$ cat src/rtl/ram_io_port_arbiter_if.sv
// Bundle of both requester ports plus the single-port RAM bus for ram_io_port_arbiter.
// slave = arbiter side, master = requesters/RAM side.
interface ram_io_port_arbiter_if #(
  parameter int unsigned ADDR_W = 8,
  parameter int unsigned DATA_W = 8
);
  logic              A_req, A_we, A_lock, A_ack, A_rvalid;
  logic [ADDR_W-1:0] A_addr;
  logic [DATA_W-1:0] A_wdata, A_rdata;
  logic              B_req, B_we, B_lock, B_ack, B_rvalid;
  logic [ADDR_W-1:0] B_addr;
  logic [DATA_W-1:0] B_wdata, B_rdata;
  logic              RAM_EN, RAM_WE;
  logic [ADDR_W-1:0] RAM_ADDR;
  logic [DATA_W-1:0] RAM_DIN, RAM_DOUT;

  modport slave (
    input  A_req, A_we, A_addr, A_wdata, A_lock,
    output A_ack, A_rvalid, A_rdata,
    input  B_req, B_we, B_addr, B_wdata, B_lock,
    output B_ack, B_rvalid, B_rdata,
    output RAM_EN, RAM_WE, RAM_ADDR, RAM_DIN,
    input  RAM_DOUT
  );

  modport master (
    output A_req, A_we, A_addr, A_wdata, A_lock,
    input  A_ack, A_rvalid, A_rdata,
    output B_req, B_we, B_addr, B_wdata, B_lock,
    input  B_ack, B_rvalid, B_rdata,
    input  RAM_EN, RAM_WE, RAM_ADDR, RAM_DIN,
    output RAM_DOUT
  );
endinterface

$ cat src/rtl/ram_io_port_arbiter.sv
// Two-requester round-robin arbiter for a single-port RAM; IDLE/ISSUE/WAIT/RESP per access.
// Optional lock bursts (up to 4 owned transactions) are enabled by defining RAM_IO_BURST_EN.
module ram_io_port_arbiter #(
  parameter int unsigned ADDR_W = 8,
  parameter int unsigned DATA_W = 8
) (
  input logic                    CLK,
  input logic                    reset,
  ram_io_port_arbiter_if.slave   bus
);
  typedef enum logic [1:0] {IDLE, ISSUE, WAIT, RESP} state_t;

  state_t            state, state_nx;
  logic              win, win_nx;   // 0 = A, 1 = B
  logic              rr, rr_nx;     // 0 = A has priority on contention
  logic              cap_we, cap_we_nx;
  logic [ADDR_W-1:0] cap_addr, cap_addr_nx;
  logic [DATA_W-1:0] cap_wdata, cap_wdata_nx;
  logic [DATA_W-1:0] a_rdata, b_rdata;
  logic              sel;

`ifdef RAM_IO_BURST_EN
  logic [2:0] burst_cnt, burst_cnt_nx, cnt_new;
  logic       own_req, own_lock, hold, eff_rr, sel_lock;
`else
  logic       unused_lock;
  assign unused_lock = bus.A_lock ^ bus.B_lock;
`endif

  always_ff @(posedge CLK or posedge reset) begin
    if (reset) begin
      state     <= IDLE;
      win       <= 1'b0;
      rr        <= 1'b0;
      cap_we    <= 1'b0;
      cap_addr  <= '0;
      cap_wdata <= '0;
`ifdef RAM_IO_BURST_EN
      burst_cnt <= '0;
`endif
    end else begin
      state     <= state_nx;
      win       <= win_nx;
      rr        <= rr_nx;
      cap_we    <= cap_we_nx;
      cap_addr  <= cap_addr_nx;
      cap_wdata <= cap_wdata_nx;
`ifdef RAM_IO_BURST_EN
      burst_cnt <= burst_cnt_nx;
`endif
    end
  end

  always_ff @(posedge CLK or posedge reset) begin
    if (reset) begin
      a_rdata <= '0;
      b_rdata <= '0;
    end else if (state == WAIT && !cap_we) begin
      if (win) b_rdata <= bus.RAM_DOUT;
      else     a_rdata <= bus.RAM_DOUT;
    end
  end

  always_comb begin
    state_nx     = state;
    win_nx       = win;
    rr_nx        = rr;
    cap_we_nx    = cap_we;
    cap_addr_nx  = cap_addr;
    cap_wdata_nx = cap_wdata;
`ifdef RAM_IO_BURST_EN
    burst_cnt_nx = burst_cnt;
    own_req  = win ? bus.B_req  : bus.A_req;
    own_lock = win ? bus.B_lock : bus.A_lock;
    hold     = (burst_cnt != 3'd0) && own_req && own_lock;
    // A burst ending on lock/req drop hands contention priority to the other side.
    eff_rr   = (burst_cnt != 3'd0) ? ~win : rr;
    sel      = hold ? win : ((bus.A_req && bus.B_req) ? eff_rr : bus.B_req);
    sel_lock = sel ? bus.B_lock : bus.A_lock;
    cnt_new  = hold ? burst_cnt + 3'd1 : 3'd1;
`else
    sel      = (bus.A_req && bus.B_req) ? rr : bus.B_req;
`endif
    unique case (state)
      IDLE: begin
        if (bus.A_req || bus.B_req) begin
          state_nx     = ISSUE;
          win_nx       = sel;
          cap_we_nx    = sel ? bus.B_we    : bus.A_we;
          cap_addr_nx  = sel ? bus.B_addr  : bus.A_addr;
          cap_wdata_nx = sel ? bus.B_wdata : bus.A_wdata;
`ifdef RAM_IO_BURST_EN
          if (sel_lock && cnt_new < 3'd4) begin
            burst_cnt_nx = cnt_new;
          end else begin
            burst_cnt_nx = '0;
            rr_nx        = ~sel;
          end
`else
          rr_nx        = ~sel;
`endif
        end
      end
      ISSUE:   state_nx = WAIT;
      WAIT:    state_nx = RESP;
      RESP:    state_nx = IDLE;
      default: state_nx = IDLE;
    endcase
  end

  always_comb begin
    bus.A_ack    = 1'b0;
    bus.B_ack    = 1'b0;
    bus.A_rvalid = 1'b0;
    bus.B_rvalid = 1'b0;
    bus.RAM_EN   = 1'b0;
    bus.RAM_WE   = 1'b0;
    bus.RAM_ADDR = '0;
    bus.RAM_DIN  = '0;
    if (state == ISSUE) begin
      bus.RAM_EN   = 1'b1;
      bus.RAM_WE   = cap_we;
      bus.RAM_ADDR = cap_addr;
      bus.RAM_DIN  = cap_wdata;
      bus.A_ack    = ~win;
      bus.B_ack    = win;
    end
    if (state == RESP) begin
      bus.A_rvalid = ~win;
      bus.B_rvalid = win;
    end
  end

  assign bus.A_rdata = a_rdata;
  assign bus.B_rdata = b_rdata;
endmodule

$ cat src/flat_wrapper.sv
// flat-port wrapper written by rule: the top's interface ports become plain ports
module ram_io_port_arbiter_flat 
#(
  parameter int unsigned ADDR_W = 8,
  parameter int unsigned DATA_W = 8
)
  (CLK, reset, bus_A_req, bus_A_we, bus_A_addr, bus_A_wdata, bus_A_lock, bus_A_ack, bus_A_rvalid, bus_A_rdata, bus_B_req, bus_B_we, bus_B_addr, bus_B_wdata, bus_B_lock, bus_B_ack, bus_B_rvalid, bus_B_rdata, bus_RAM_EN, bus_RAM_WE, bus_RAM_ADDR, bus_RAM_DIN, bus_RAM_DOUT);
  ram_io_port_arbiter_if #(.ADDR_W(ADDR_W), .DATA_W(DATA_W)) bus_i ();
  input logic CLK;
  input logic reset;
  input wire logic [$bits(bus_i.A_req)-1:0] bus_A_req;
  input wire logic [$bits(bus_i.A_we)-1:0] bus_A_we;
  input wire logic [$bits(bus_i.A_addr)-1:0] bus_A_addr;
  input wire logic [$bits(bus_i.A_wdata)-1:0] bus_A_wdata;
  input wire logic [$bits(bus_i.A_lock)-1:0] bus_A_lock;
  output wire logic [$bits(bus_i.A_ack)-1:0] bus_A_ack;
  output wire logic [$bits(bus_i.A_rvalid)-1:0] bus_A_rvalid;
  output wire logic [$bits(bus_i.A_rdata)-1:0] bus_A_rdata;
  input wire logic [$bits(bus_i.B_req)-1:0] bus_B_req;
  input wire logic [$bits(bus_i.B_we)-1:0] bus_B_we;
  input wire logic [$bits(bus_i.B_addr)-1:0] bus_B_addr;
  input wire logic [$bits(bus_i.B_wdata)-1:0] bus_B_wdata;
  input wire logic [$bits(bus_i.B_lock)-1:0] bus_B_lock;
  output wire logic [$bits(bus_i.B_ack)-1:0] bus_B_ack;
  output wire logic [$bits(bus_i.B_rvalid)-1:0] bus_B_rvalid;
  output wire logic [$bits(bus_i.B_rdata)-1:0] bus_B_rdata;
  output wire logic [$bits(bus_i.RAM_EN)-1:0] bus_RAM_EN;
  output wire logic [$bits(bus_i.RAM_WE)-1:0] bus_RAM_WE;
  output wire logic [$bits(bus_i.RAM_ADDR)-1:0] bus_RAM_ADDR;
  output wire logic [$bits(bus_i.RAM_DIN)-1:0] bus_RAM_DIN;
  input wire logic [$bits(bus_i.RAM_DOUT)-1:0] bus_RAM_DOUT;
  assign bus_i.A_req = bus_A_req;
  assign bus_i.A_we = bus_A_we;
  assign bus_i.A_addr = bus_A_addr;
  assign bus_i.A_wdata = bus_A_wdata;
  assign bus_i.A_lock = bus_A_lock;
  assign bus_A_ack = bus_i.A_ack;
  assign bus_A_rvalid = bus_i.A_rvalid;
  assign bus_A_rdata = bus_i.A_rdata;
  assign bus_i.B_req = bus_B_req;
  assign bus_i.B_we = bus_B_we;
  assign bus_i.B_addr = bus_B_addr;
  assign bus_i.B_wdata = bus_B_wdata;
  assign bus_i.B_lock = bus_B_lock;
  assign bus_B_ack = bus_i.B_ack;
  assign bus_B_rvalid = bus_i.B_rvalid;
  assign bus_B_rdata = bus_i.B_rdata;
  assign bus_RAM_EN = bus_i.RAM_EN;
  assign bus_RAM_WE = bus_i.RAM_WE;
  assign bus_RAM_ADDR = bus_i.RAM_ADDR;
  assign bus_RAM_DIN = bus_i.RAM_DIN;
  assign bus_i.RAM_DOUT = bus_RAM_DOUT;
  ram_io_port_arbiter #(.ADDR_W(ADDR_W), .DATA_W(DATA_W)) u_core (.CLK(CLK), .reset(reset), .bus(bus_i));
endmodule
$ cat config.mk
export PLATFORM = asap7
export DESIGN_NAME = ram_io_port_arbiter_flat
export DESIGN_NICKNAME = d
export VERILOG_FILES = /design/src/rtl/ram_io_port_arbiter_if.sv /design/src/rtl/ram_io_port_arbiter.sv /design/src/flat_wrapper.sv
export SDC_FILE = /design/constraint.sdc
export NUM_CORES = 1
export LEC_CHECK = 0
export BUFFER_PORTS_ARGS = -buffer_cell BUFx2_ASAP7_75t_R
export CAP_MARGIN = 10
export CORE_MARGIN = 0.75
export CORE_UTILIZATION = 51
export CORNER = TC
export CTS_BUF_LIST = BUFx4_ASAP7_75t_R
export DETAILED_ROUTE_END_ITERATION = 10
export PLACE_DENSITY = 0.93
export SETUP_SLACK_MARGIN = 2.0
export SLEW_MARGIN = 15
export SYNTH_ARGS = -nofsm -noshare
export SYNTH_HDL_FRONTEND = slang
export SYNTH_SLANG_ARGS = --single-unit
export TNS_END_PERCENT = 100
$ cat constraint.sdc
# times in ps, capacitances in fF
create_clock -name CLK -period 300 [get_ports CLK]
set_input_delay 60 -clock CLK [delete_from_list [all_inputs] [get_ports CLK]]
set_output_delay 60 -clock CLK [all_outputs]
set_load 0.5 [all_outputs]
==> results of run 1 <==
-- power groups by stage --
stage	clock (W)	combinational (W)	sequential, W
finish	0.0000845	0.000395	0.000287
global route	0.0000898	0.000416	0.000291
CTS	0.0000850	0.000391	0.000287
global placement	0	0.000375	0.000293
detailed placement	0	0.000383	0.000295
floorplan	0	0.000303	0.000286
-- critical path: stages, from the launching register on --
cell,delay (ps)
DFFASRHQNx1,66
INVx1,16
BUFx4f,38
AND3x1,30
BUFx2,19
-- per-layer routing --
metal / track usage / vias to the layer above / share of wire
M6: 0 / 0 / 0
M1: - / 854 / -
M2: 0.1803 / 1227 / 0.31
M5: 0.03496 / 0 / 0.051
M4: 0.05241 / 41 / 0.12
M7: 0 / - / 0
M3: 0.2191 / 173 / 0.51
-- placed cells by master, fill, tap and decap left out, types with 7 or more instances in the layout --
master,instances
AND3x1,20
AND5x1,8
AO222x2,17
AOI21x1,8
BUFx2,83
BUFx3,7
DFFASRHQNx1,37
INVx1,49
OA21x2,8
OR5x1,8
TIEHIx1,37
-- area by class of cell --
| cell class | count | area (µm²) | share of cell area |
|---|---|---|---|
| clock buffer | 6 | 0.6124 | 0.01667 |
| multi-input combinational | 82 | 9.725 | 0.2647 |
| tap | 54 | 1.575 | 0.04286 |
| inverter | 49 | 2.143 | 0.05833 |
| tie | 37 | 1.618 | 0.04405 |
| sequential | 37 | 14.03 | 0.3817 |
| timing repair buffer | 92 | 6.926 | 0.1885 |
| clock inverter | 2 | 0.1166 | 0.003175 |
-- registers in the layout, summed over array words and instances, names as in the netlist --
signal              flops
u_core.bus.B_rdata      8
u_core.cap_we           1
u_core.rr               1
u_core.bus.A_rdata      8
u_core.state            2
u_core.cap_wdata        8
u_core.cap_addr         8
u_core.win              1
-- path summary, 6_finish.rpt --
| kind | startpoint | end | slack (ps) |
|---|---|---|---|
| min in group asynchronous | reset | u_core.cap_addr[4] | 27 |
| worst max-delay path | u_core.state[0] | bus_RAM_WE | 11 |
| worst max register to register | u_core.state[1] | u_core.cap_addr[0] | 56 |
| worst min register to register | u_core.bus.A_rdata[7] | u_core.bus.A_rdata[7] | 57 |
| max in group asynchronous | reset | u_core.cap_wdata[2] | 246 |
| worst min-delay path | bus_B_addr[3] | u_core.cap_addr[3] | 27 |
-- cell families (layout without fill, tap and decap cells) --
group	Yosys count	after routing	synth area share
other	1	37	0.001581
buffers and inverters	67	149	0.1397
xor gates and xnor gates	1	1	0.005799
AOI/OAI and AO/OA	38	38	0.1898
DFF	37	37	0.5071
and+or+nand+nor	43	43	0.1560
-- metrics by stage --
step	power [W]	setup WS [ps]	hold slack, ps	util	area [µm²]
floorplan	0.0005900	61.42	56.24	-	29.23
global placement	0.0006682	41.79	58.15	0.6688	35.81
detailed placement	0.0006784	39.05	58.65	0.6688	35.81
CTS	0.0007632	9.183	26.98	0.6841	36.63
global route	0.0007964	3.546	25.09	0.6863	36.74
finish	0.0007664	11.10	27.05	0.6863	36.74
-- what timing repair did --
| item | 4_1_cts | 5_1_grt |
|---|---|---|
| setup buffers | 1 | 1 |
| setup endpoints to repair | 21 | 13 |
| resized for setup | 0 | 1 |
==> metrics.md, run 1 <==
| Metric | Value |
|---|---|
| Outcome | finished, final reports clean |
| Top cell type's share of synthesized area | 0.5071 |
| Total wire length | 608 µm |
| Non-Filler Instances | approximately 360 |
| DR WL M4 | between 70 and 80 µm |
| Switching Share | 0.3550 |
| Final setup fails | 0 |
| Final count of pins violating max slew | 0 |
| Max Freq | 3461 MHz |
| Synth Instances | 187 |
| Minimum clock period | around 290 ps |
| Core Box Area | 53.54 µm² |
| Total CTS buffers | 5 |
| Combinational power share | 0.516 |
| Routed vias | ~2,300 |
| Clk slew on worst S/H paths | 23 ps |
| Area leader, netlist | DFFASRHQNx1 |
| Max VDD drop | about 5200 µV |
| Library cells used by synthesis | 21 |
| Placer congestion estimate | 0.5447 |
| Congestion Overflow GR | 0 |
| Power Density | between 20,000 and 25,000 nW/µm² |
| Int Pwr | around 0.0005 W |
| Synth Register Bits | 37 |
| Largest net degree at the start of global routing | 38 |
| IO Port Bufs | just over 80 |
| CTS tree | built |
| Die area | roughly 79 µm² |
| Max-cap violations | 0 |
| Chip width | a little under 9 µm |
| Clock share of power | 0.110 |
| Asr flop ratio synth | 1.000 |
| Average cell area after synthesis | around 0.15 µm² |
| Row cnt | 27 |
| Hold WC Path Type | input pin to flip-flop |
| Antenna Violating Nets Remaining | 0 |
| Worst-Margin Slew | around 120 ps |
| Crit start category | flip-flop |
| Post-DP HPWL | between 400 and 500 µm |
| M3 routed WL | ~310 µm |
| Area delta synth->final | 32.84% |
| RSZ-0062 raised after global routing | false |
| Cts-stage hold buffer count | 0 |
| Synth cell count leaders | INVx1 (49), DFFASRHQNx1 (37), AND3x1 (20) |
| Primary FF master, synth | DFFASRHQNx1 |
| CP endpoint kind | output port |
| Drt first-iter violations | between 40 and 50 |
| Worst R2R Path Depth | 4 |
| H-tree depth | 2 |
| Share of layout cells above drive strength 1 | 0.4295 |
| Worst Path Arrival | between 200 and 250 ps |
| Synth Warn # | 1 |
| Sequential share of power | 0.374 |
| Root buffer cell | BUFx4 |
| Cells after DPL | between 300 and 400 |
| Clock net sink count | 37 |
| Clock Tree Buf Depth | 2 |
| Fill count | roughly 290 |
| Top post-synthesis cells by area | DFFASRHQNx1 (51%), AO222x2 (11%), INVx1 (7.7%) |
| WHS Path Cells | 2 |
| GRT Total Usage | 0.09992 |
| Clock skew | roughly 3.9 ps |
| Worst Path Required | 240 ps |
| Final TNS setup | 0 ps |
| M2 wire length | about 190 µm |
| Clock Latency Late Sink | ~55 ps |
| First-pass DRT Iterations | 4 |
| Switching power | 0.0002721 W |
| Initial core utilization | 0.5166 |
| Critical path fanouts, max | 30 |
| Ports | 86 |
| Lkg Pwr | about 24 nW |
| Die height | 8.864 µm |
| Hold Fails Final Rpt | 0 |
| Final worst path period share | 0.9630 |
| Critical path type | flip-flop to output port |
| Final #Nets | between 300 and 400 |
| Sequential area share after synthesis | 0.5071 |
| Ant. Diodes | 0 |
| Residual DRC count | 0 |
| Wirelength per Cell | ~1.7 µm |
| Slew Limit Headroom | 0.6148 |
| First-pass GRT wire length | a little under 1000 µm |
| Count leader, synth | INVx1 |
| Vias per cell | between 6 and 7 |
| Post-Syn Area | ~28 µm² |
| Number of global-route vias before repair | 2,300 |
Power figures use the tool's default switching activity.
==> run 2, diff against run 1 <==
Settings changed: CORE_ASPECT_RATIO set to 1.1, GPL_ROUTABILITY_DRIVEN set to 0.
==> run 2 against run 1 <==
Against the previous run:
- cell count shrank 0.28%
- first-iteration DRC count grew 73%
- sequential power is essentially flat
- combinational power shrank 1%
- worst setup slack gained 2.7 ps
- clock skew is essentially flat
- routed wire length shrank 6.4%
- core utilization grew 0.81 points
- critical path type unchanged
- largest cell class unchanged
==> metrics.md, run 2 (synthesis results as in run 1) <==
| Metric | Value |
|---|---|
| Sequential share of power | 0.383 |
| Cells after DPL | between 300 and 400 |
| Bufs and invs on worst path | 3 |
| Cts-stage hold buffer count | 0 |
| Clk slew on worst S/H paths | 22 ps |
| Crit start category | flip-flop |
| Worst Path Arrival | 226 ps |
| Slew Limit Headroom | 0.6271 |
| Crit-path cells | BUFx6f -> OR3x1 -> INVx1 -> BUFx2 |
| Total wire length | approximately 570 µm |
| RSZ-0062 raised after global routing | false |
| Largest stage delay on the critical path | about 74 ps |
| WHS Path Cells | 2 |
| Final count of pins violating max slew | 0 |
| Worst hold endpoint | u_core.cap_we |
| Worst R2R Path Depth | 5 |
| Die area | 78.59 µm² |
| Final worst path period share | 0.9540 |
| Row cnt | 28 |
| Clock Latency Late Sink | 55 ps |
| Antenna Violating Nets Remaining | 0 |
| Clock Tree Buf Depth | 2 |
| Post-DP HPWL | approximately 440 µm |
| Clock share of power | 0.100 |
| Vias per cell | between 6 and 7 |
| Drt first-iter violations | 76 |
| R2R Setup Slk | approximately 39 ps |
| Minimum clock period | ~290 ps |
| Area delta synth->final | 32.21% |
| Power Density | around 20,000 nW/µm² |
| Critical path fanouts, max | 26 |
| Total CTS buffers | 5 |
| Outcome | finished, final reports clean |
| Int Pwr | 0.0004881 W |
| Combinational power share | 0.517 |
| Most common cell after layout, fill and taps aside | BUFx2 |
| First-pass GRT wire length | approximately 950 µm |
| Initial core utilization | 0.5252 |
| Ports | 86 |
| Congestion Overflow GR | 0 |
| Slowest-stage cell, CP | DFFASRHQNx1 |
| Share of layout cells above drive strength 1 | 0.4272 |
| IO Port Bufs | 83 |
| Chip width | 8.521 µm |
| R2R Path End | u_core.cap_wdata[4] |
| Fill count | 273 |
| Final #Nets | between 300 and 400 |
| Switching Share | 0.3516 |
| Critical path type | flip-flop to output port |
| Worst-Margin Slew | between 100 and 150 ps |
| Clock skew | approximately 4 ps |
| Residual DRC count | 0 |
| Max VDD drop | approximately 4900 µV |
| Max Freq | 3494 MHz |
| Overall power | around 0.00075 W |
| Final TNS setup | 0 ps |
| Max-cap violations | 0 |
| Clock net sink count | 37 |
| Number of global-route vias before repair | about 2,200 |
| Top Family by Delay on Critical Path | flip-flops |
| CTS tree | built |
| Lkg Pwr | 23.82 nW |
| Wirelength per Cell | around 1.6 µm |
| Hold_sp | bus_B_we |
| M2 wire length | between 150 and 200 µm |
| Switching power | between 0.0002 and 0.0003 W |
| Non-Filler Instances | between 300 and 400 |
| Routed vias | between 2,000 and 2,500 |
| DR WL M4 | between 70 and 80 µm |
| First-pass DRT Iterations | 4 |
| GRT Total Usage | 0.09448 |
| Ant. Diodes | 0 |
| CP endpoint kind | output port |
| Root buffer cell | BUFx4 |
| Worst Path Required | between 200 and 250 ps |
| Largest net degree at the start of global routing | 38 |
| M3 routed WL | 291 µm |
| Die height | a little over 9 µm |
| H-tree depth | 2 |
| Final setup fails | 0 |
| Hold WC Path Type | input pin to flip-flop |
| R2r startpoint | u_core.state[0] |
| Core Box Area | approximately 53 µm² |
| Most frequent cells in the layout | BUFx2 (83), INVx1 (48), DFFASRHQNx1 (37), TIEHIx1 (37), AND3x1 (20) |
| Hold Fails Final Rpt | 0 |
==> run 2: cell types whose count changed in the layout (fill, tap and decap cells not counted), sizes merged <==
cell  delta
BUF      -2
INV      -1
==> run 2: worst max-delay path by stage <==
stage | start | end | slack (ps) | depth (start not counted)
after floorplan | u_core.state[0] | bus_A_rvalid | 61 | 4
after global placement | u_core.state[1] | bus_A_rvalid | 48 | 3
after detailed placement | u_core.state[1] | bus_A_rvalid | 45 | 3
after CTS | u_core.state[0] | bus_RAM_ADDR[6] | 3 | 4
after global routing | u_core.state[0] | bus_RAM_DIN[6] | 7 | 4
final | u_core.state[1] | bus_B_rvalid | 14 | 4
==> run 2: cell type report <==
type | instances | area [µm²] | area share
Clock buffer | 5 | 0.5103 | 0.01396
Clock inverter | 1 | 0.05832 | 0.001595
Inverter | 49 | 2.158 | 0.05901
Multi-Input combinational cell | 82 | 9.725 | 0.2659
Sequential cell | 37 | 14.03 | 0.3836
Tap cell | 56 | 1.633 | 0.04466
Tie cell | 37 | 1.618 | 0.04426
Timing Repair Buffer | 91 | 6.838 | 0.1870
==> run 2: repair_timing <==
action                     in CTS  in global routing
setup endpoints to repair       2                 20
pin swaps                       0                  0
gates resized for setup         1                  2
setup buffers                   1                  1
==> run 2: per-stage QoR <==
step / setup slack [ps] / instance area [µm²] / hold slack [ps] / utilization
floorplan: 61.42 / 29.23 / 56.24 / -
global placement: 47.76 / 35.78 / 57.97 / 0.6794
detailed placement: 44.98 / 35.78 / 58.85 / 0.6794
CTS: 2.572 / 36.45 / 28.28 / 0.6921
global route: 6.947 / 36.57 / 26.59 / 0.6944
finish: 13.79 / 36.57 / 28.21 / 0.6944
==> run 2: per-layer routing <==
metal	vias to the layer above	part of all wire	global-route usage
M3	168	0.51	0.1972
M6	0	0	0
M4	43	0.13	0.04573
M1	850	-	-
M7	-	0	0
M5	0	0.046	0.03342
M2	1170	0.31	0.1851
==> run 2: power by group through the flow <==
stage | sequential, W | clock, W | combinational [W]
after floorplan | 0.000286 | 0 | 0.000303
after global placement | 0.000295 | 0 | 0.000372
after detailed placement | 0.000296 | 0 | 0.000378
after CTS | 0.000289 | 0.0000751 | 0.000386
after global routing | 0.000292 | 0.0000794 | 0.000411
final | 0.000288 | 0.0000753 | 0.000390
